The PDK used here is ASAP7 with modified .lib files: the timing, capacitance and power values were changed, while the .lef, .gds and wire RC files are unchanged. All results below are for the modified .lib, and differ from what the original PDK gives.

--- src/rtl/cntr_seq_pkg.sv ---
// Shared constants for the counter sequencer: FSM state codes, Wishbone
// register offsets and the bit positions inside the CTRL and STATUS words.
package cntr_seq_pkg;

   localparam logic [1:0] S_IDLE = 2'd0;
   localparam logic [1:0] S_LOAD = 2'd1;
   localparam logic [1:0] S_RUN  = 2'd2;
   localparam logic [1:0] S_DONE = 2'd3;

   localparam logic [7:0] REG_CTRL     = 8'h00;
   localparam logic [7:0] REG_PRESCALE = 8'h04;
   localparam logic [7:0] REG_LOAD     = 8'h08;
   localparam logic [7:0] REG_TERM     = 8'h0C;
   localparam logic [7:0] REG_STATUS   = 8'h10;
   localparam logic [7:0] REG_COUNT    = 8'h14;

   localparam int CTRL_START = 0;
   localparam int CTRL_STOP  = 1;
   localparam int CTRL_AUTO  = 2;
   localparam int CTRL_IRQEN = 3;
   localparam int CTRL_PAUSE = 4;

   localparam int STAT_DONE = 2;

   // Expands the four Wishbone byte selects into a per-bit write mask.
   function automatic logic [31:0] lane_mask_of(input logic [3:0] sel);
      return {{8{sel[3]}}, {8{sel[2]}}, {8{sel[1]}}, {8{sel[0]}}};
   endfunction

endpackage

--- src/rtl/cntr_seq_prescaler.sv ---
// Prescaler for the counter sequencer: counts 0..limit while run is high and
// emits a one-cycle tick on the limit value, then wraps to 0. clr forces the
// count back to 0; with run low and clr low the count holds (used for pause).
module cntr_seq_prescaler #(
   parameter int PRE_W = 16
) (
   input  logic             clk,
   input  logic             rst,
   input  logic             clr,
   input  logic             run,
   input  logic [PRE_W-1:0] limit,
   output logic             tick
);

   logic [PRE_W-1:0] cnt_q;
   logic [PRE_W-1:0] cnt_d;

   // Tick on reaching the limit; >= keeps a limit lowered mid-run from
   // stranding the count above it for a full wrap of the prescaler.
   always_comb begin
      tick  = run && (cnt_q >= limit);
      cnt_d = cnt_q;
      if (clr) begin
         cnt_d = '0;
      end else if (run) begin
         cnt_d = tick ? '0 : cnt_q + 1'b1;
      end
   end

   // Prescaler count register.
   always_ff @(posedge clk or posedge rst) begin
      if (rst) begin
         cnt_q <= '0;
      end else begin
         cnt_q <= cnt_d;
      end
   end

endmodule

--- src/rtl/cntr_seq_ctrl.sv ---
// Wishbone-programmable sequencer for the user-area up counter. Loads a start
// value, paces counting through a prescaler, detects the terminal count and
// either stops or auto-reloads, raising a level interrupt on completion.
// Optional build macro CNTR_SEQ_PAUSE_EN adds the CTRL[4] PAUSE bit; without
// it CTRL[4] reads 0 and no pause logic exists.
module cntr_seq_ctrl
   import cntr_seq_pkg::*;
#(
   parameter int          CNT_W    = 9,
   parameter int          PRE_W    = 16,
   parameter logic [31:0] BASE_ADR = 32'h3000_0000
) (
   input  logic             wb_clk_i,
   input  logic             wb_rst_i,
   input  logic             wbs_cyc_i,
   input  logic             wbs_stb_i,
   input  logic             wbs_we_i,
   input  logic [3:0]       wbs_sel_i,
   input  logic [31:0]      wbs_adr_i,
   input  logic [31:0]      wbs_dat_i,
   output logic             wbs_ack_o,
   output logic [31:0]      wbs_dat_o,
   input  logic [CNT_W-1:0] cnt_val_i,
   output logic             cnt_load_o,
   output logic [CNT_W-1:0] cnt_load_val_o,
   output logic             cnt_en_o,
   output logic             irq_o
);

   logic             ack_q, ack_d;
   logic [31:0]      dat_q, dat_d;
   logic [1:0]       state_q, state_d;
   logic             autoreload_q, autoreload_d;
   logic             irq_en_q, irq_en_d;
   logic             done_q, done_d;
   logic             irq_q, irq_d;
   logic [PRE_W-1:0] prescale_q, prescale_d;
   logic [CNT_W-1:0] load_q, load_d;
   logic [CNT_W-1:0] term_q, term_d;

   logic        bus_req, addr_hit, wr_req;
   logic [7:0]  offset;
   logic [31:0] lane_mask, rdata;
   logic        start_cmd, stop_cmd, clr_done;
   logic        tick, term_hit, done_set;
   logic        pre_clr, pre_run, pause_act;
   logic        unused_bits;

   assign bus_req   = wbs_cyc_i && wbs_stb_i && !ack_q;
   assign addr_hit  = (wbs_adr_i[31:8] == BASE_ADR[31:8]);
   assign offset    = wbs_adr_i[7:0];
   assign wr_req    = bus_req && wbs_we_i && addr_hit;
   assign lane_mask = lane_mask_of(wbs_sel_i);

   assign start_cmd = wr_req && (offset == REG_CTRL) && wbs_sel_i[0] && wbs_dat_i[CTRL_START];
   assign stop_cmd  = wr_req && (offset == REG_CTRL) && wbs_sel_i[0] && wbs_dat_i[CTRL_STOP];
   assign clr_done  = wr_req && (offset == REG_STATUS) && wbs_sel_i[0] && wbs_dat_i[STAT_DONE];

   assign term_hit  = (cnt_val_i == term_q);
   assign done_set  = tick && term_hit;
   assign pre_clr   = (state_q != S_RUN);
   assign pre_run   = (state_q == S_RUN) && !pause_act;

   assign unused_bits = &{1'b0, wbs_dat_i, lane_mask};

`ifdef CNTR_SEQ_PAUSE_EN
   logic pause_q, pause_d;

   // PAUSE is a plain R/W control bit; it only freezes the prescaler in RUN.
   always_comb begin
      pause_d = pause_q;
      if (wr_req && (offset == REG_CTRL) && wbs_sel_i[0]) begin
         pause_d = wbs_dat_i[CTRL_PAUSE];
      end
   end

   // Pause bit register.
   always_ff @(posedge wb_clk_i or posedge wb_rst_i) begin
      if (wb_rst_i) begin
         pause_q <= 1'b0;
      end else begin
         pause_q <= pause_d;
      end
   end

   assign pause_act = pause_q;
`else
   assign pause_act = 1'b0;
`endif

   // Register file writes with byte lanes; a DONE set beats a same-cycle W1C.
   always_comb begin
      autoreload_d = autoreload_q;
      irq_en_d     = irq_en_q;
      prescale_d   = prescale_q;
      load_d       = load_q;
      term_d       = term_q;
      done_d       = done_q;
      if (wr_req && (offset == REG_CTRL) && wbs_sel_i[0]) begin
         autoreload_d = wbs_dat_i[CTRL_AUTO];
         irq_en_d     = wbs_dat_i[CTRL_IRQEN];
      end
      if (wr_req && (offset == REG_PRESCALE)) begin
         prescale_d = (prescale_q & ~lane_mask[PRE_W-1:0]) | (wbs_dat_i[PRE_W-1:0] & lane_mask[PRE_W-1:0]);
      end
      if (wr_req && (offset == REG_LOAD)) begin
         load_d = (load_q & ~lane_mask[CNT_W-1:0]) | (wbs_dat_i[CNT_W-1:0] & lane_mask[CNT_W-1:0]);
      end
      if (wr_req && (offset == REG_TERM)) begin
         term_d = (term_q & ~lane_mask[CNT_W-1:0]) | (wbs_dat_i[CNT_W-1:0] & lane_mask[CNT_W-1:0]);
      end
      if (clr_done) begin
         done_d = 1'b0;
      end
      if (done_set) begin
         done_d = 1'b1;
      end
      irq_d = done_q && irq_en_q;
   end

   // Read mux and single-cycle ack; unmapped or off-base addresses read 0.
   always_comb begin
      rdata = '0;
      if (addr_hit) begin
         case (offset)
            REG_CTRL: begin
               rdata[CTRL_AUTO]  = autoreload_q;
               rdata[CTRL_IRQEN] = irq_en_q;
               rdata[CTRL_PAUSE] = pause_act;
            end
            REG_PRESCALE: rdata[PRE_W-1:0] = prescale_q;
            REG_LOAD:     rdata[CNT_W-1:0] = load_q;
            REG_TERM:     rdata[CNT_W-1:0] = term_q;
            REG_STATUS: begin
               rdata[1:0]       = state_q;
               rdata[STAT_DONE] = done_q;
            end
            REG_COUNT:    rdata[CNT_W-1:0] = cnt_val_i;
            default:      rdata = '0;
         endcase
      end
      ack_d = bus_req;
      dat_d = (bus_req && !wbs_we_i) ? rdata : '0;
   end

   // FSM next state: STOP beats START, START restarts from any state.
   always_comb begin
      state_d = state_q;
      if (stop_cmd) begin
         state_d = S_IDLE;
      end else if (start_cmd) begin
         state_d = S_LOAD;
      end else begin
         case (state_q)
            S_LOAD: state_d = S_RUN;
            S_RUN: begin
               if (done_set) begin
                  state_d = autoreload_q ? S_LOAD : S_DONE;
               end
            end
            default: state_d = state_q;
         endcase
      end
   end

   // FSM outputs: load strobe in LOAD, increment strobe on non-terminal ticks.
   always_comb begin
      cnt_load_o     = (state_q == S_LOAD);
      cnt_load_val_o = cnt_load_o ? load_q : '0;
      cnt_en_o       = tick && !term_hit;
   end

   // State, register file and bus output flops.
   always_ff @(posedge wb_clk_i or posedge wb_rst_i) begin
      if (wb_rst_i) begin
         state_q      <= S_IDLE;
         ack_q        <= 1'b0;
         dat_q        <= '0;
         autoreload_q <= 1'b0;
         irq_en_q     <= 1'b0;
         done_q       <= 1'b0;
         irq_q        <= 1'b0;
         prescale_q   <= '0;
         load_q       <= '0;
         term_q       <= '0;
      end else begin
         state_q      <= state_d;
         ack_q        <= ack_d;
         dat_q        <= dat_d;
         autoreload_q <= autoreload_d;
         irq_en_q     <= irq_en_d;
         done_q       <= done_d;
         irq_q        <= irq_d;
         prescale_q   <= prescale_d;
         load_q       <= load_d;
         term_q       <= term_d;
      end
   end

   assign wbs_ack_o = ack_q;
   assign wbs_dat_o = dat_q;
   assign irq_o     = irq_q;

   cntr_seq_prescaler #(
      .PRE_W (PRE_W)
   ) u_prescaler (
      .clk   (wb_clk_i),
      .rst   (wb_rst_i),
      .clr   (pre_clr),
      .run   (pre_run),
      .limit (prescale_q),
      .tick  (tick)
   );

endmodule

--- config.mk ---
export PLATFORM = asap7
export DESIGN_NAME = cntr_seq_ctrl
export DESIGN_NICKNAME = d
export VERILOG_FILES = /design/src/rtl/cntr_seq_pkg.sv /design/src/rtl/cntr_seq_prescaler.sv /design/src/rtl/cntr_seq_ctrl.sv
export SDC_FILE = /design/constraint.sdc
export NUM_CORES = 1
export LEC_CHECK = 0
export ABC_AREA = 1
export ABC_CLOCK_PERIOD_IN_PS = 740
export BUFFER_PORTS_ARGS = -buffer_cell BUFx2_ASAP7_75t_R
export CAP_MARGIN = 25
export CORE_ASPECT_RATIO = 1.4
export CORE_MARGIN = 0.5
export CORE_UTILIZATION = 56
export CORNER = WC
export DETAILED_ROUTE_END_ITERATION = 8
export MAX_ROUTING_LAYER = M5
export PLACE_DENSITY = 0.83
export SLEW_MARGIN = 20
export SYNTH_ARGS = -nofsm -noshare
export SYNTH_HDL_FRONTEND = slang
export SYNTH_HIERARCHICAL = 1
export SYNTH_MINIMUM_KEEP_SIZE = 0
export SYNTH_SLANG_ARGS = --single-unit
export TNS_END_PERCENT = 5
export WC_NLDM_LIB_FILES = /design/modified/asap7sc7p5t_AO_RVT_SS_nldm_211120.lib /design/modified/asap7sc7p5t_INVBUF_RVT_SS_nldm_220122.lib /design/modified/asap7sc7p5t_OA_RVT_SS_nldm_211120.lib /design/modified/asap7sc7p5t_SIMPLE_RVT_SS_nldm_211120.lib /design/modified/asap7sc7p5t_SEQ_RVT_SS_nldm_220123.lib
--- constraint.sdc ---
# times in ps, capacitances in fF
create_clock -name wb_clk_i -period 740 [get_ports wb_clk_i]
set_input_delay 111 -clock wb_clk_i [delete_from_list [all_inputs] [get_ports wb_clk_i]]
set_output_delay 111 -clock wb_clk_i [all_outputs]
set_load 2 [all_outputs]
--- asap7_excerpts/config.mk ---
# From asap7/config.mk (excerpt)
# The design's config.mk overrides what is set with ?=.
export DONT_USE_CELLS          = *x1p*_ASAP7* *xp*_ASAP7*
export DONT_USE_CELLS          += SDF* ICG*
export PLACE_DENSITY ?= 0.60
export MIN_ROUTING_LAYER       ?= M2
export MIN_CLK_ROUTING_LAYER   ?= M4
export MAX_ROUTING_LAYER       ?= M7
--- asap7_excerpts/tech.lef ---
# From asap7/lef/asap7_tech_1x_201209.lef (excerpt)
LAYER M1
  TYPE ROUTING ;
  DIRECTION VERTICAL ;
  PITCH 0.036 ;
  WIDTH 0.018 ;
END M1
LAYER M2
  TYPE ROUTING ;
  DIRECTION HORIZONTAL ;
  WIDTH 0.018 ;
  PITCH 0.045 0.036 ;
END M2
LAYER M3
  TYPE ROUTING ;
  DIRECTION VERTICAL ;
  PITCH 0.036 ;
  WIDTH 0.018 ;
END M3
LAYER M4
  TYPE ROUTING ;
  DIRECTION HORIZONTAL ;
  PITCH 0.048 ;
  WIDTH 0.024 ;
END M4
LAYER M5
  TYPE ROUTING ;
  DIRECTION VERTICAL ;
  PITCH 0.048 ;
  WIDTH 0.024 ;
END M5
LAYER M6
  TYPE ROUTING ;
  DIRECTION HORIZONTAL ;
  PITCH 0.064 ;
  WIDTH 0.032 ;
END M6
LAYER M7
  TYPE ROUTING ;
  DIRECTION VERTICAL ;
  PITCH 0.064 ;
  WIDTH 0.032 ;
  TYPE ROUTING ;
  DIRECTION VERTICAL ;
END M7
# From asap7/lef/asap7sc7p5t_28_R_1x_220121a.lef (excerpt)
SITE asap7sc7p5t
  CLASS CORE ;
  SIZE 0.054 BY 0.270 ;
END asap7sc7p5t
--- asap7_excerpts/setRC.tcl ---
# From asap7/setRC.tcl (excerpt)
# Resistance in kohm and capacitance in fF, per um of wire. Final timing uses extracted values instead.
set_layer_rc -layer M2 -resistance 4.62311E-02 -capacitance 1.84542E-01
set_layer_rc -layer M3 -resistance 3.63251E-02 -capacitance 1.53955E-01
set_layer_rc -layer M4 -resistance 2.03083E-02 -capacitance 1.89434E-01
set_layer_rc -layer M5 -resistance 1.93005E-02 -capacitance 1.71593E-01
set_layer_rc -layer M6 -resistance 1.18619E-02 -capacitance 1.76146E-01
set_layer_rc -layer M7 -resistance 1.25311E-02 -capacitance 1.47030E-01
set_wire_rc -signal -resistance 3.23151E-02 -capacitance 1.73323E-01
set_wire_rc -clock -resistance 5.13971E-02 -capacitance 1.44549E-01
--- asap7_excerpts/modified/cells.lib ---
/* modified .lib (not the original values) */
/* An excerpt, not the whole library; the values are the modified ones that the flow read. Cells:
   for some kinds of gate, the type with the most total area after synthesis of the first run. Some
   cells of the worst setup path after layout of the first run are included. Delay tables are given
   for some arcs of that path, cut to the rows and columns near its slews and loads. The other
   tables are samples, cut to their first index points. Units and nominal conditions, the same in
   each file, are given once. Other cells, attributes and tables are omitted. */
/* /design/modified/asap7sc7p5t_AO_RVT_SS_nldm_211120.lib (modified) */
library (asap7sc7p5t_AO_RVT_SS_nldm_211120) {
  delay_model : table_lookup;
  capacitive_load_unit (1,ff);
  leakage_power_unit : "1pW";
  time_unit : "1ps";
  voltage_unit : "1V";
  input_threshold_pct_fall : 50;
  input_threshold_pct_rise : 50;
  nom_voltage : 0.63;
  output_threshold_pct_fall : 50;
  output_threshold_pct_rise : 50;
  slew_lower_threshold_pct_fall : 10;
  slew_lower_threshold_pct_rise : 10;
  slew_upper_threshold_pct_fall : 90;
  slew_upper_threshold_pct_rise : 90;
  lu_table_template (delay_template_7x7_x1) {
    variable_1 : input_net_transition;
    variable_2 : total_output_net_capacitance;
  }
  cell (AOI21x1_ASAP7_75t_R) {
    area : 0.11664;
    pin (Y) {
      direction : output;
      function : "(!A1 * !B) + (!A2 * !B)";
      max_capacitance : 23.04;
      timing () {
        related_pin : "A2";
        timing_sense : negative_unate;
        timing_type : combinational;
        cell_fall (delay_template_7x7_x1) {
          index_1 ("10, 20, 40");
          index_2 ("1.44, 2.88, 5.76");
          values ( \
            "20.2872, 28.6812, 45.2929", \
            "23.8032, 32.2233, 48.8829", \
            "29.7541, 39.1418, 55.9101" \
          );
        }
      }
    }
    pin (A1) {
      direction : input;
      capacitance : 1.01916;
    }
    pin (A2) {
      direction : input;
      capacitance : 0.876498;
    }
    pin (B) {
      direction : input;
      capacitance : 1.05569;
    }
  }
  cell (AOI221x1_ASAP7_75t_R) {
    area : 0.20412;
    leakage_power () {
      value : 781.717;
    }
    pin (Y) {
      direction : output;
      function : "(!A1 * !B1 * !C) + (!A1 * !B2 * !C) + (!A2 * !B1 * !C) + (!A2 * !B2 * !C)";
      max_capacitance : 46.08;
    }
    pin (A1) {
      direction : input;
      capacitance : 0.812674;
    }
    pin (A2) {
      direction : input;
      capacitance : 0.767971;
    }
    pin (B1) {
      direction : input;
      capacitance : 0.813913;
    }
    pin (B2) {
      direction : input;
      capacitance : 0.774411;
    }
    pin (C) {
      direction : input;
      capacitance : 0.808455;
    }
  }
}
/* /design/modified/asap7sc7p5t_INVBUF_RVT_SS_nldm_220122.lib (modified) */
library (asap7sc7p5t_INVBUF_RVT_SS_nldm_211120) {
  lu_table_template (delay_template_7x7_x1) {
    variable_1 : input_net_transition;
    variable_2 : total_output_net_capacitance;
  }
  cell (BUFx2_ASAP7_75t_R) {
    area : 0.0729;
    leakage_power () {
      value : 1112.68;
    }
    pin (Y) {
      direction : output;
      function : "A";
      max_capacitance : 92.16;
      timing () {
        related_pin : "A";
        timing_sense : positive_unate;
        timing_type : combinational;
        cell_fall (delay_template_7x7_x1) {
          index_1 ("10, 20");
          index_2 ("1.44, 2.88");
          values ( \
            "35.7975, 41.4488", \
            "40.2092, 45.8805" \
          );
        }
      }
    }
    pin (A) {
      direction : input;
      capacitance : 0.643255;
    }
  }
  cell (INVx1_ASAP7_75t_R) {
    area : 0.04374;
    leakage_power () {
      value : 487.939;
    }
    pin (Y) {
      direction : output;
      function : "!A";
      max_capacitance : 46.08;
    }
    pin (A) {
      direction : input;
      capacitance : 0.677156;
    }
  }
  cell (INVx2_ASAP7_75t_R) {
    area : 0.05832;
    pin (Y) {
      direction : output;
      function : "!A";
      max_capacitance : 92.16;
      timing () {
        related_pin : "A";
        timing_sense : negative_unate;
        timing_type : combinational;
        cell_rise (delay_template_7x7_x1) {
          index_1 ("80, 160");
          index_2 ("2.88, 5.76");
          values ( \
            "46.0031, 64.8162", \
            "60.8771, 87.0601" \
          );
        }
      }
    }
    pin (A) {
      direction : input;
      capacitance : 1.29795;
    }
  }
}
/* /design/modified/asap7sc7p5t_OA_RVT_SS_nldm_211120.lib (modified) */
library (asap7sc7p5t_OA_RVT_SS_nldm_211120) {
  lu_table_template (delay_template_7x7_x1) {
    variable_1 : input_net_transition;
    variable_2 : total_output_net_capacitance;
  }
  power_lut_template (power_template_7x7_x1) {
    variable_1 : input_transition_time;
    variable_2 : total_output_net_capacitance;
  }
  cell (OAI21x1_ASAP7_75t_R) {
    area : 0.11664;
    leakage_power () {
      value : 916.421;
    }
    pin (Y) {
      direction : output;
      function : "(!A1 * !A2) + (!B)";
      max_capacitance : 46.08;
      timing () {
        related_pin : "A2";
        timing_sense : negative_unate;
        timing_type : combinational;
        cell_rise (delay_template_7x7_x1) {
          index_1 ("20, 40, 80");
          index_2 ("1.44, 2.88, 5.76");
          values ( \
            "19.3176, 26.8298, 41.8909", \
            "23.1807, 31.0554, 46.0378", \
            "28.8225, 38.1584, 54.3947" \
          );
        }
      }
      internal_power () {
        related_pin : "B";
        when : "(!A1 * A2)";
        rise_power (power_template_7x7_x1) {
          index_1 ("5, 10");
          index_2 ("0.72, 1.44");
          values ( \
            "0.140569, 0.142328", \
            "0.13807, 0.139825" \
          );
        }
      }
    }
    pin (A1) {
      direction : input;
      capacitance : 1.00768;
    }
    pin (A2) {
      direction : input;
      capacitance : 0.85688;
    }
    pin (B) {
      direction : input;
      capacitance : 1.14421;
    }
  }
}
/* /design/modified/asap7sc7p5t_SIMPLE_RVT_SS_nldm_211120.lib (modified) */
library (asap7sc7p5t_SIMPLE_RVT_SS_nldm_211120) {
  lu_table_template (delay_template_7x7_x1) {
    variable_1 : input_net_transition;
    variable_2 : total_output_net_capacitance;
  }
  power_lut_template (power_template_7x7_x1) {
    variable_1 : input_transition_time;
    variable_2 : total_output_net_capacitance;
  }
  cell (AND2x4_ASAP7_75t_R) {
    area : 0.1458;
    pin (Y) {
      direction : output;
      function : "(A * B)";
      max_capacitance : 184.32;
      timing () {
        related_pin : "A";
        timing_sense : positive_unate;
        timing_type : combinational;
        cell_fall (delay_template_7x7_x1) {
          index_1 ("20, 40");
          index_2 ("2.88, 5.76");
          values ( \
            "32.4638, 36.9409", \
            "39.5194, 43.9578" \
          );
        }
      }
    }
    pin (A) {
      direction : input;
      capacitance : 1.22913;
    }
    pin (B) {
      direction : input;
      capacitance : 1.18019;
    }
  }
  cell (AND3x1_ASAP7_75t_R) {
    area : 0.08748;
    leakage_power () {
      value : 768.978;
    }
    pin (Y) {
      direction : output;
      function : "(A * B * C)";
      max_capacitance : 46.08;
    }
    pin (A) {
      direction : input;
      capacitance : 0.707782;
    }
    pin (B) {
      direction : input;
      capacitance : 0.659362;
    }
    pin (C) {
      direction : input;
      capacitance : 0.658342;
    }
  }
  cell (MAJx2_ASAP7_75t_R) {
    area : 0.13122;
    leakage_power () {
      value : 1856.55;
    }
    pin (Y) {
      direction : output;
      function : "(A * B) + (A * C) + (B * C)";
      max_capacitance : 92.16;
      timing () {
        related_pin : "A";
        timing_sense : positive_unate;
        timing_type : combinational;
        cell_rise (delay_template_7x7_x1) {
          index_1 ("5, 10");
          index_2 ("1.44, 2.88, 5.76");
          values ( \
            "29.1732, 34.5915, 43.9745", \
            "30.5766, 35.9798, 45.3742" \
          );
        }
      }
    }
    pin (A) {
      direction : input;
      capacitance : 0.522527;
    }
    pin (B) {
      direction : input;
      capacitance : 0.983456;
    }
    pin (C) {
      direction : input;
      capacitance : 0.829664;
    }
  }
  cell (NAND2x1_ASAP7_75t_R) {
    area : 0.08748;
    leakage_power () {
      value : 622.139;
    }
    pin (Y) {
      direction : output;
      function : "(!A) + (!B)";
      max_capacitance : 46.08;
      timing () {
        related_pin : "A";
        timing_sense : negative_unate;
        timing_type : combinational;
        cell_rise (delay_template_7x7_x1) {
          index_1 ("5, 10");
          index_2 ("0.72, 1.44, 2.88");
          values ( \
            "17.5116, 23.0643, 33.9357", \
            "19.4351, 25.0355, 35.952" \
          );
        }
      }
      internal_power () {
        related_pin : "B";
        rise_power (power_template_7x7_x1) {
          index_1 ("5, 10");
          index_2 ("0.72, 1.44");
          values ( \
            "0.105287, 0.10858", \
            "0.100963, 0.105087" \
          );
        }
      }
    }
    pin (A) {
      direction : input;
      capacitance : 1.05438;
    }
    pin (B) {
      direction : input;
      capacitance : 1.05387;
    }
  }
  cell (NOR2x1_ASAP7_75t_R) {
    area : 0.08748;
    leakage_power () {
      value : 825.043;
    }
    pin (Y) {
      direction : output;
      function : "(!A * !B)";
      max_capacitance : 46.08;
      timing () {
        related_pin : "B";
        timing_sense : negative_unate;
        timing_type : combinational;
        cell_fall (delay_template_7x7_x1) {
          index_1 ("20, 40, 80");
          index_2 ("0.72, 1.44, 2.88");
          values ( \
            "15.3047, 19.0882, 26.1442", \
            "20.3917, 25.5437, 33.5904", \
            "27.615, 34.8685, 45.9111" \
          );
        }
      }
    }
    pin (A) {
      direction : input;
      capacitance : 1.3539;
    }
    pin (B) {
      direction : input;
      capacitance : 1.37614;
    }
  }
  cell (OR3x1_ASAP7_75t_R) {
    area : 0.08748;
    leakage_power () {
      value : 925.34;
    }
    pin (Y) {
      direction : output;
      function : "(A) + (B) + (C)";
      max_capacitance : 46.08;
      timing () {
        related_pin : "A";
        timing_sense : positive_unate;
        timing_type : combinational;
        cell_rise (delay_template_7x7_x1) {
          index_1 ("5, 10, 20");
          index_2 ("0.72, 1.44");
          values ( \
            "21.1759, 26.5405", \
            "23.0956, 28.4866", \
            "26.924, 32.2864" \
          );
        }
      }
    }
    pin (A) {
      direction : input;
      capacitance : 0.565654;
    }
    pin (B) {
      direction : input;
      capacitance : 0.52623;
    }
    pin (C) {
      direction : input;
      capacitance : 0.526767;
    }
  }
  cell (TIEHIx1_ASAP7_75t_R) {
    area : 0.04374;
    leakage_power () {
      value : 0.54169;
    }
    pin (H) {
      direction : output;
      function : "1";
    }
  }
  cell (XOR2x2_ASAP7_75t_R) {
    area : 0.16038;
    leakage_power () {
      value : 2172.41;
    }
    pin (Y) {
      direction : output;
      function : "(A * !B) + (!A * B)";
      max_capacitance : 92.16;
      timing () {
        related_pin : "A";
        timing_sense : positive_unate;
        timing_type : combinational;
        when : "!B";
        cell_rise (delay_template_7x7_x1) {
          index_1 ("5, 10, 20");
          index_2 ("1.44, 2.88");
          values ( \
            "31.7487, 37.6169", \
            "33.1486, 39.0043", \
            "35.5602, 41.4157" \
          );
        }
      }
    }
    pin (A) {
      direction : input;
      capacitance : 0.881145;
    }
    pin (B) {
      direction : input;
      capacitance : 0.937202;
    }
  }
}
/* /design/modified/asap7sc7p5t_SEQ_RVT_SS_nldm_220123.lib (modified) */
library (asap7sc7p5t_SEQ_RVT_SS_nldm_220123) {
  lu_table_template (delay_template_7x7) {
    variable_1 : input_net_transition;
    variable_2 : total_output_net_capacitance;
  }
  power_lut_template (passive_power_template_7x1) {
    variable_1 : input_transition_time;
  }
  cell (DFFASRHQNx1_ASAP7_75t_R) {
    area : 0.37908;
    leakage_power () {
      value : 1761.93;
    }
    pin (QN) {
      direction : output;
      function : "IQN";
      max_capacitance : 46.08;
      timing () {
        related_pin : "CLK";
        timing_sense : non_unate;
        timing_type : rising_edge;
        cell_fall (delay_template_7x7) {
          index_1 ("40, 80");
          index_2 ("2.88, 5.76, 11.52");
          values ( \
            "146.597, 172.466, 213.69", \
            "160.524, 186.42, 227.649" \
          );
        }
      }
    }
    pin (CLK) {
      direction : input;
      capacitance : 0.451341;
      internal_power () {
        when : "(!D * !RESETN * !SETN * !QN)";
        rise_power (passive_power_template_7x1) {
          index_1 ("5, 10, 20");
          values ( \
            "0.108257, 0.107455, 0.106185" \
          );
        }
      }
    }
    pin (D) {
      direction : input;
      capacitance : 0.548923;
    }
    pin (RESETN) {
      direction : input;
      capacitance : 0.732186;
    }
    pin (SETN) {
      direction : input;
      capacitance : 1.06747;
    }
    ff (IQN,IQNN) {
      clear : "!SETN";
      clocked_on : "CLK";
      next_state : "!D";
      preset : "!RESETN";
    }
  }
}
The following results are with the modified .lib, not the original.
[Word-level counts from Yosys, hierarchy flattened]
Index checks and enable logic that the tools add are counted.
Word-level totals
  output and inout port bits: 45
  word-level logic and storage cells: 79
  flip-flop bits (word level): 89
  input port bits: 82
Operators by class
  bitwise operators: 10
  multiplexer cells: 18
  eq/ne operators: 11
  $lt $le $gt $ge: 1
  reduce and logical (&&, ||, !) cells: 27
  add/sub/neg operators: 1
Operators with widths (number)
  2-to-1 mux 16 bit: 4
  bitwise AND 16 bit: 2
  2-to-1 mux 32 bit: 1
  bitwise AND 9 bit: 3
  equality test 24 x 22 -> 1 bit, second input constant: 1
  case mux 2 bit (5 select lines): 2
  logical AND 1 bit: 19
  bitwise OR 9 bit: 2
  adder 16 x 1 -> 16 bit, second input constant: 1
  equality test 8 x 4 -> 1 bit, second input constant: 2
  equality test 8 x 5 -> 1 bit, second input constant: 2
  >= comparator 16 bit: 1
  inverter 16 bit: 1
  bitwise OR 16 bit: 1
  case mux 4 bit (4 select lines): 1
  equality test 9 bit: 1
  2-to-1 mux 9 bit: 1
  inverter 9 bit: 1
  equality test 8 x 3 -> 1 bit, second input constant: 1
  logical NOT 8 bit: 1
  2-to-1 mux 2 bit: 4
  2-to-1 mux 7 bit: 1
  case mux 1 bit (6 select lines): 1
  inequality test 4 bit, second input constant: 1
  other kinds (9): 13

[Depth between registers and ports, before layout]
Gate-level depths: netlist of the first run.
  depth after elaboration: 9
  depth in mapped cells: 13
  mapped depth without buffers: 12

[Hierarchy]
Netlist of the first run, hierarchy kept.
By module, submodules not included
  cntr_seq_ctrl: instances 1, cells an instance 387, area an instance 51.788 um^2
  cntr_seq_prescaler: instances 1, cells an instance 171, area an instance 22.249 um^2

[Worst setup path after synthesis of the first run]
No wires, ideal clock.
  kind: register to register
  start point: register prescale_q[6]
  end point: register state_q[1]
  library setup time: 42.1 ps
  clock period less this slack: 600.7 ps
  stages on the path, launching flop included: 14
  buffers on the path: 1
  data arrival time: 558.6 ps
  path slack: 139.3 ps
  required time: 697.9 ps
  cells stage by stage: DFFASRHQNx1 -> INVx1 -> INVx1 -> NOR2x1 -> OAI21x1 -> NOR2x1 -> AND2x4 -> OAI21x1 -> AOI21x1 -> BUFx6f -> INVx1 -> OA31x2 -> AND2x2 -> OA21x2
On the way
  cells in the longest elaborated chain, start to end: 5
Ends and longest elaborated chain
  start: declaration: RTL line cntr_seq_ctrl.sv:37  | logic [PRE_W-1:0] prescale_q, prescale_d;
  start signal: assignment: RTL line cntr_seq_ctrl.sv:194  | prescale_q <= prescale_d;
  >= comparator 16 bit: RTL line cntr_seq_prescaler.sv:21  | tick = run && (cnt_q >= limit);
  logical AND 1 bit: RTL line cntr_seq_prescaler.sv:21
  net tick: RTL line cntr_seq_ctrl.sv:45  | logic tick, term_hit, done_set;
  logical AND 1 bit: RTL line cntr_seq_ctrl.sv:60  | assign done_set = tick && term_hit;
  inequality test 4 bit (no source line)
  AND reduction 2 bit (no source line)
  end signal: assignment: RTL line cntr_seq_ctrl.sv:187  | state_q <= state_d;
  end: declaration: RTL line cntr_seq_ctrl.sv:32  | logic [1:0] state_q, state_d;
The timed path passes the listed nets, and every way through them passes these cells.
A chain may end at the register's enable or synchronous reset.

[Final worst setup path of the first run]
  start point: register u_prescaler.cnt_q[6]
  end point: output port cnt_en_o
On the way
  cells in the longest elaborated chain, start to end: 3
Ends and longest elaborated chain
  start: declaration: RTL line cntr_seq_prescaler.sv:15  | logic [PRE_W-1:0] cnt_q;
  start signal: assignment: RTL line cntr_seq_prescaler.sv:35  | cnt_q <= cnt_d;
  >= comparator 16 bit: RTL line cntr_seq_prescaler.sv:21
  logical AND 1 bit: RTL line cntr_seq_prescaler.sv:21
  net tick: RTL line cntr_seq_ctrl.sv:45
  logical AND 1 bit: RTL line cntr_seq_ctrl.sv:170  | cnt_en_o = tick && !term_hit;
  end: declaration: RTL line cntr_seq_ctrl.sv:26  | output logic cnt_en_o,
The timed path passes the listed nets, and every way through them passes these cells.

[Cells and area after synthesis of the first run, for the excerpt's cell types]
Instances and area
  DFFASRHQNx1: number 73, total area 27.673 um^2
  OAI21x1: number 63, total area 7.348 um^2
  NAND2x1: number 53, total area 4.636 um^2
  NOR2x1: number 51, total area 4.461 um^2
  INVx1: number 99, total area 4.330 um^2
  AND3x1: number 30, total area 2.624 um^2
  XOR2x2: number 15, total area 2.406 um^2
  BUFx2: number 24, total area 1.750 um^2
  AOI221x1: number 6, total area 1.225 um^2
  OR3x1: number 10, total area 0.875 um^2
  MAJx2: number 6, total area 0.787 um^2
  AND2x4: number 3, total area 0.437 um^2
  INVx2: number 7, total area 0.408 um^2
  AOI21x1: number 3, total area 0.350 um^2
  TIEHIx1: number 2, total area 0.087 um^2
  other types (27): number 113, total area 14.638 um^2
  all cells: number 558, total area 74.037 um^2

[Worst setup path after layout of the first run, arc by arc]
With extracted wires. A load is pins plus wire; the timer also models wire resistance, so a delay can differ from the table's value at that load.
Launch
  kind: register to output
  clock arrival at the launching flip-flop: 117.9 ps
Arc by arc
  DFFASRHQNx1: pins CLK -> QN, transitions rise -> fall, wire delay to the input 0.0 ps, input transition 42.5 ps, fanout 4, output load 4.79 fF, cell delay 164.1 ps, output arrival 282.0 ps
  INVx2: pins A -> Y, transitions fall -> rise, wire delay to the input 1.0 ps, input transition 103.9 ps, fanout 4, output load 4.26 fF, cell delay 60.3 ps, output arrival 343.3 ps
  NOR2x1: pins B -> Y, transitions rise -> fall, wire delay to the input 0.4 ps, input transition 77.5 ps, fanout 1, output load 0.96 fF, cell delay 29.5 ps, output arrival 373.2 ps
  OAI21x1: pins A2 -> Y, transitions fall -> rise, wire delay to the input 0.1 ps, input transition 28.5 ps, fanout 2, output load 2.50 fF, cell delay 26.5 ps, output arrival 399.8 ps
  NOR2x1: pins A -> Y, transitions rise -> fall, wire delay to the input 0.2 ps, input transition 41.5 ps, fanout 2, output load 2.75 fF, cell delay 35.3 ps, output arrival 435.2 ps
  AND2x4: pins A -> Y, transitions fall -> fall, wire delay to the input 0.4 ps, input transition 39.5 ps, fanout 1, output load 1.04 fF, cell delay 36.5 ps, output arrival 472.1 ps
  OAI21x1: pins A1 -> Y, transitions fall -> rise, wire delay to the input 0.1 ps, input transition 10.4 ps, fanout 1, output load 1.02 fF, cell delay 15.2 ps, output arrival 487.4 ps
  AOI21x1: pins A2 -> Y, transitions rise -> fall, wire delay to the input 0.1 ps, input transition 23.2 ps, fanout 3, output load 2.58 fF, cell delay 31.4 ps, output arrival 518.9 ps
  AND2x2: pins A -> Y, transitions fall -> fall, wire delay to the input 0.3 ps, input transition 57.8 ps, fanout 1, output load 1.06 fF, cell delay 44.5 ps, output arrival 563.8 ps
  BUFx2: pins A -> Y, transitions fall -> fall, wire delay to the input 0.2 ps, input transition 14.1 ps, fanout 1, output load 2.18 fF, cell delay 40.5 ps, output arrival 604.4 ps
End of the path
  data arrival time: 604.6 ps
  required time: 629.0 ps
  path slack: 24.4 ps

The following results are with the modified .lib, not the original.
==> results of run 1 <==
worst max path at each step:
stage,from,to,slack [ps]
final,u_prescaler/cnt_q[6],cnt_en_o,24
after global routing,u_prescaler/cnt_q[6],cnt_en_o,4
after CTS,prescale_q[6],cnt_en_o,0.3
after detailed placement,prescale_q[6],state_q[1],134
after global placement,prescale_q[6],state_q[1],143
after floorplan,prescale_q[6],state_q[1],139
what timing repair did:
item,in CTS,in global routing
hold buffers,0,0
gates resized for setup,0,5
setup endpoints to repair,0,1
endpoints found under the hold margin,0,0
setup buffers,0,3
cells by family after synthesis:
kind of cell	after synthesis	share of synthesized area (%)
xor+xnor	19	4.17
simple gates	205	27.1
buf+inv	142	11.5
fa+ha+maj	6	1.06
other cells	3	0.177
compound gates	110	18.7
flops	73	37.4
worst min-delay path: cells and delay by family:
kind | cells | cell delay (ps)
AO/OA/AOI/OAI | 1 | 11
buffers and inverters | 2 | 46
cell usage after synthesis, types with 4 or more instances:
library cell	n	area share, %
XOR2x2	15	3.2
INVx2	7	0.55
NAND2x1	53	6.3
MAJx2	6	1.1
OR3x1	10	1.2
OR4x1	5	0.69
AND4x1	4	0.55
AND3x1	30	3.5
AND2x2	22	2.6
BUFx2	24	2.4
OAI22x1	12	2.4
NAND3x1	4	0.87
NOR2x1	51	6.0
BUFx12f	5	1.8
INVx1	99	5.8
DFFASRHQNx1	73	37
INVx3	4	0.39
OAI21x1	63	9.9
NAND2x2	11	2.2
OA21x2	12	1.7
AND3x4	4	1.1
AOI221x1	6	1.7
layout make-up:
cell class	count	area (um^2)	share of cell area [%]
flip-flops and latches	73	27.7	32.0
tie cells	89	3.89	4.50
clock buffers	10	1.18	1.37
clock inverters	5	0.423	0.489
inverters	110	5.13	5.93
repair buffers	102	7.52	8.70
well taps	100	2.92	3.37
multi-input cells	340	37.7	43.6
power by group through the flow:
stage | combinational [W] | sequential [W] | clock, W
finish | 0.0000500 | 0.0000296 | 0.0000595
global route | 0.0000523 | 0.0000297 | 0.0000629
CTS | 0.0000495 | 0.0000296 | 0.0000594
detailed placement | 0.0000493 | 0.0000306 | 0
global placement | 0.0000487 | 0.0000305 | 0
floorplan | 0.0000386 | 0.0000313 | 0
flip-flops by register name, summed over array words and instances (netlist names):
signal and count:
prescale_q 16, u_prescaler/cnt_q 16, wbs_dat_o 16, load_q 9, term_q 9, state_q 2
autoreload_q 1, done_q 1, irq_en_q 1, irq_o 1, wbs_ack_o 1
metrics by stage:
| stage | hold slack, ps | util (%) | power [W] |
|---|---|---|---|
| 3_5_place_dp | 118 | 64.8 | 0.0000799 |
| 6_report | 8.89 | 66.3 | 0.000139 |
| 4_1_cts | 7.77 | 66.0 | 0.000139 |
| 2_1_floorplan | 107 | - | 0.0000699 |
| 3_3_place_gp | 116 | 64.8 | 0.0000792 |
| 5_1_grt | 2.47 | 66.3 | 0.000145 |
layer usage:
layer	share of wire (%)	up-vias	track usage [%]
M4	6.1	82	2.17
M2	31	2783	21.8
M1	-	1994	-
M7	0	-	-
M5	4.7	0	4.11
M3	58	270	26.3
M6	0	0	-
==> results by group, run 1 <==
Pwr
  • Internal power: 0.0000644 W
  • Net load switching power: 0.0000742 W
  • Comb power frac: 36.0%
  • Sw Share: 53.3%
  • Power per cell area: 1610 nW/um^2
  • Leakage: 539 nW
  • Seq pwr share: 21.3%
  • Clock Power Share: 42.8%
  • VDD IR max: 0.000871 V

Clock tree
  • Clk pin slew, worst setup/hold paths: 48 ps
  • CTS tree: built
  • Root buffer cell: BUFx4
  • Total CTS buffers: 9
  • Sink Count: 73
  • CTS H-tree depth: 3
  • Bufs on Longest Clock Path: 2
  • Worst skew pair latency: 121 ps

Route
  • Total Wirelength: 1370 um
  • Final ANT Viol Nets: 0
  • M2 WL: 427 um
  • DRC violations left: 0
  • M3 WL: 793 um
  • Drt wl/cell: 1.65 um
  • Iteration-0 DRC Markers: 70
  • M4 WL: 84 um
  • Vias per cell: 6.19
  • DRT Pass-1 Iters: 3
  • Routed vias: 5129

Worst setup path
  • Critical Path Start Type: register
  • Worst path depth: 9
  • R2r setup slk: 145 ps
  • Crit. End Element: output pin
  • CP max FO: 4
  • Reg2reg start: u_prescaler/cnt_q[6]
  • CP max stage delay: 164 ps
  • Crit-path slowest cell: DFFASRHQNx1
  • CP top delay family: flip-flops
  • CP cell instances: INVx2, NOR2x1, OAI21x1, NOR2x1, AND2x4, OAI21x1, AOI21x1, AND2x2, BUFx2
  • Crit path DAT: 605 ps
  • Worst path bufs/invs: 2
  • Data required, critical path: 629 ps
  • Worst-case reg-to-reg path depth: 11
  • RR Endpoint: state_q[1]
  • CP Class: reg2out

Floorplanning
  • Die area: 157 um^2
  • Die Y-Extent: 14.6 um
  • # rows: 50
  • Core footprint: 130 um^2
  • Die W: 10.7 um
  • # IOs: 127
  • Starting density of the core: 56.7%

Hold path
  • Hold EP: prescale_q[15]
  • Hold Path Class: in2reg
  • Hold path cells: 3
  • Worst Min Path Start: wbs_dat_i[15]

Logic synthesis
  • Yosys warns: 33
  • Async S/R FF share, synth: 100%
  • Mapped cell area: 74.0 um^2
  • FF+latch count, synth: 73
  • Sequential area share after synthesis: 37.4%
  • Avg Inst Size Synth: 0.133 um^2
  • Synth Instances: 558
  • Distinct cell type count after synthesis: 42
  • Ys flop type: DFFASRHQNx1

STA
  • Tmin final: 716 ps
  • Highest Clock Rate: 1400 MHz
  • Max Slew Vio Count: 0
  • Final setup viols: 0
  • Tcrit/Tclk final: 96.7%
  • Setup TNS: 0 ps
  • RSZ-0062 raised after global routing: no
  • Final hold violation count: 0
  • Slew of the pin with the lowest slew margin: 202 ps
  • Final WS setup: 24.4 ps
  • Max-slew headroom: 36.8%
  • Final Skew: 10.0 ps

GRT
  • Pin count of the biggest net entering global routing: 30
  • Grt ovf: 0
  • Global-route wire length before repair: 2260 um
  • Vias in the first global route: 5164
  • Total track usage: 14.7%

Placed design
  • IO Port Bufs: 92
  • Pre-CTS WS: 134 ps
  • Placed Cells: 811
  • Routability cong.: 0.575
  • Post-placement cell area: 84.5 um^2
  • Detailed Place HPWL: 1120 um

Layout
  • Most common cell after layout, fill and taps aside: BUFx2
  • Layout Cells excl Fill: 829
  • Final instance area: 86.5 um^2
  • FILL cells: 694
  • Commonest cells after routing, fill and taps aside: 100 x BUFx2, 93 x INVx1, 73 x DFFASRHQNx1, 73 x TIEHIx1, 63 x OAI21x1
  • Nets: 807
  • N_diodes: 0
  • Area Growth Syn to Fin: 16.8%
  • Share of layout cells above drive strength 1: 30.0%

Outcome
  • Status: completed

Flow run
  • # Max-Cap Violations: 0
Note: power is estimated with default switching activity, not from simulation.
==> run 2, diff against run 1 <==
--- a/config.mk
+++ b/config.mk
@@ -9,10 +9,11 @@
 export ABC_CLOCK_PERIOD_IN_PS = 740
 export BUFFER_PORTS_ARGS = -buffer_cell BUFx2_ASAP7_75t_R
 export CAP_MARGIN = 25
-export CORE_ASPECT_RATIO = 1.4
+export CORE_ASPECT_RATIO = 1.25
 export CORE_MARGIN = 0.5
 export CORE_UTILIZATION = 56
 export CORNER = WC
+export CTS_BUF_LIST = BUFx16f_ASAP7_75t_R
 export DETAILED_ROUTE_END_ITERATION = 8
 export MAX_ROUTING_LAYER = M5
 export PLACE_DENSITY = 0.83
The following results are with the modified .lib, not the original.
==> run 2 against run 1 <==
Against the previous run: power rose by 48%; final area grew 2.4%; via count is 0.55% higher.
==> results by group, run 2 (synthesized netlist as in run 1, its figures left out) <==
Floorplanning
  • Core footprint: 130 um^2
  • # rows: 47
  • Starting density of the core: 57.2%
  • Die W: 11.3 um
  • Die area: 156 um^2
  • # IOs: 127
  • Die Y-Extent: 13.9 um

GRT
  • Grt ovf: 0
  • Vias in the first global route: 5095
  • Pin count of the biggest net entering global routing: 41
  • Total track usage: 15.0%
  • Global-route wire length before repair: 2310 um

STA
  • Final hold violation count: 0
  • Final Skew: 8.20 ps
  • Final setup viols: 0
  • Tmin final: 695 ps
  • Max-slew headroom: 36.0%
  • Slew of the pin with the lowest slew margin: 205 ps
  • RSZ-0062 raised after global routing: no
  • Final WS setup: 44.6 ps
  • Highest Clock Rate: 1440 MHz
  • Tcrit/Tclk final: 94.0%
  • Max Slew Vio Count: 0
  • Setup TNS: 0 ps

Layout
  • Commonest cells after routing, fill and taps aside: 98 x BUFx2, 97 x INVx1, 73 x DFFASRHQNx1, 73 x TIEHIx1, 63 x OAI21x1
  • N_diodes: 0
  • Share of layout cells above drive strength 1: 29.4%
  • Layout Cells excl Fill: 822
  • Area Growth Syn to Fin: 19.7%
  • Final Util: 68.4%
  • Most common cell after layout, fill and taps aside: BUFx2
  • Nets: 805

Clock tree
  • Bufs on Longest Clock Path: 2
  • CTS H-tree depth: 3
  • Root buffer cell: BUFx16f
  • Total CTS buffers: 9
  • CTS tree: built
  • Sink Count: 73
  • Hold-fix buffers, CTS: 0
  • Worst skew pair latency: 89 ps
  • Clk pin slew, worst setup/hold paths: 21 ps

Pwr
  • VDD IR max: 0.00140 V
  • Leakage: 569 nW
  • Power per cell area: 2330 nW/um^2

Route
  • Vias per cell: 6.27
  • DRC violations left: 0
  • Routed vias: 5157
  • Total Wirelength: 1410 um
  • Drt wl/cell: 1.72 um
  • DRT Pass-1 Iters: 3
  • Iteration-0 DRC Markers: 58
  • Final ANT Viol Nets: 0

Worst setup path
  • Crit. End Element: output pin
  • Critical Path Start Type: register
  • Crit path DAT: 584 ps
  • CP max FO: 3
  • CP Class: reg2out
  • Data required, critical path: 629 ps

Placed design
  • IO Port Bufs: 92
  • Routability cong.: 0.617
  • Detailed Place HPWL: 1110 um
  • Pre-CTS WS: 122 ps
  • Placed Cells: 804

Outcome
  • Status: completed

Hold path
  • Hold Path Class: in2async

Flow run
  • # Max-Cap Violations: 0
==> run 2: cell types whose count changed in the layout (fill, tap and decap cells not counted) <==
cell,previous run,this run
INVx2,12,8
INVx4,2,1
BUFx3,1,0
BUFx16f,0,11
INVx5,1,2
BUFx12f,1,0
INVx1,93,97
BUFx4,9,0
BUFx2,100,98
BUFx10,0,1
==> run 2: metrics by stage <==
step / instance area [um^2] / total power [W] / hold WS [ps]
after floorplan: 77.8 / 0.0000699 / 107
after global placement: 84.3 / 0.0000790 / 114
after detailed placement: 84.3 / 0.0000800 / 114
after CTS: 88.2 / 0.000206 / 51.7
after global routing: 88.6 / 0.000212 / 44.8
final: 88.6 / 0.000206 / 43.2
==> run 2: path summary, 6_finish.rpt <==
| path | endpoint | cells past startpoint | startpoint | slack, ps |
|---|---|---|---|---|
| worst max-delay path | cnt_en_o | 10 | prescale_q[6] | 45 |
| worst min-delay path | wbs_dat_o[11] | 2 | wb_rst_i | 43 |
| worst max register to register | state_q[1] | 12 | prescale_q[6] | 129 |
| worst min register to register | done_q | 1 | done_q | 115 |
| max in group asynchronous | prescale_q[4] | 5 | wb_rst_i | 417 |
| min in group wb_clk_i | prescale_q[12] | 3 | wbs_dat_i[12] | 52 |
==> run 2: metal layers <==
layer  track usage [%]  up-vias  routed length, um
M1                   -     1991                  -
M2                24.3     2775                450
M3                25.2      308                780
M4                1.73       83                113
M5                4.76        0                 67
M6                   -        0                  0
M7                   -        -                  0
==> run 2: cell type report <==
type,count,area (um^2)
clock buffers,11,3.53
multi-input cells,340,37.7
well taps,94,2.74
flip-flops and latches,73,27.7
clock inverters,5,0.437
repair buffers,100,7.49
tie cells,89,3.89
inverters,110,5.07
fillers,675,40.9
==> run 2: repair_timing <==
action / 4_1_cts / 5_1_grt
resized for setup: 0 / 1
setup buffers: 0 / 0
setup endpoints to repair: 0 / 1
==> run 2: power by group <==
group          internal (W)  leakage (nW)  switching (W)
sequential        0.0000283          61.4     0.00000283
clock             0.0000782          50.8      0.0000478
combinational     0.0000133           457      0.0000352
==> run 2: critical path: stages, from the launching register on <==
cell and delay (ps):
DFFASRHQNx1 131, INVx2 46, INVx1 50, NOR2x1 29, OAI21x1 31, NOR2x1 35
AND2x4 36, OAI21x1 16, AOI21x1 30, AND2x2 50, BUFx2 41
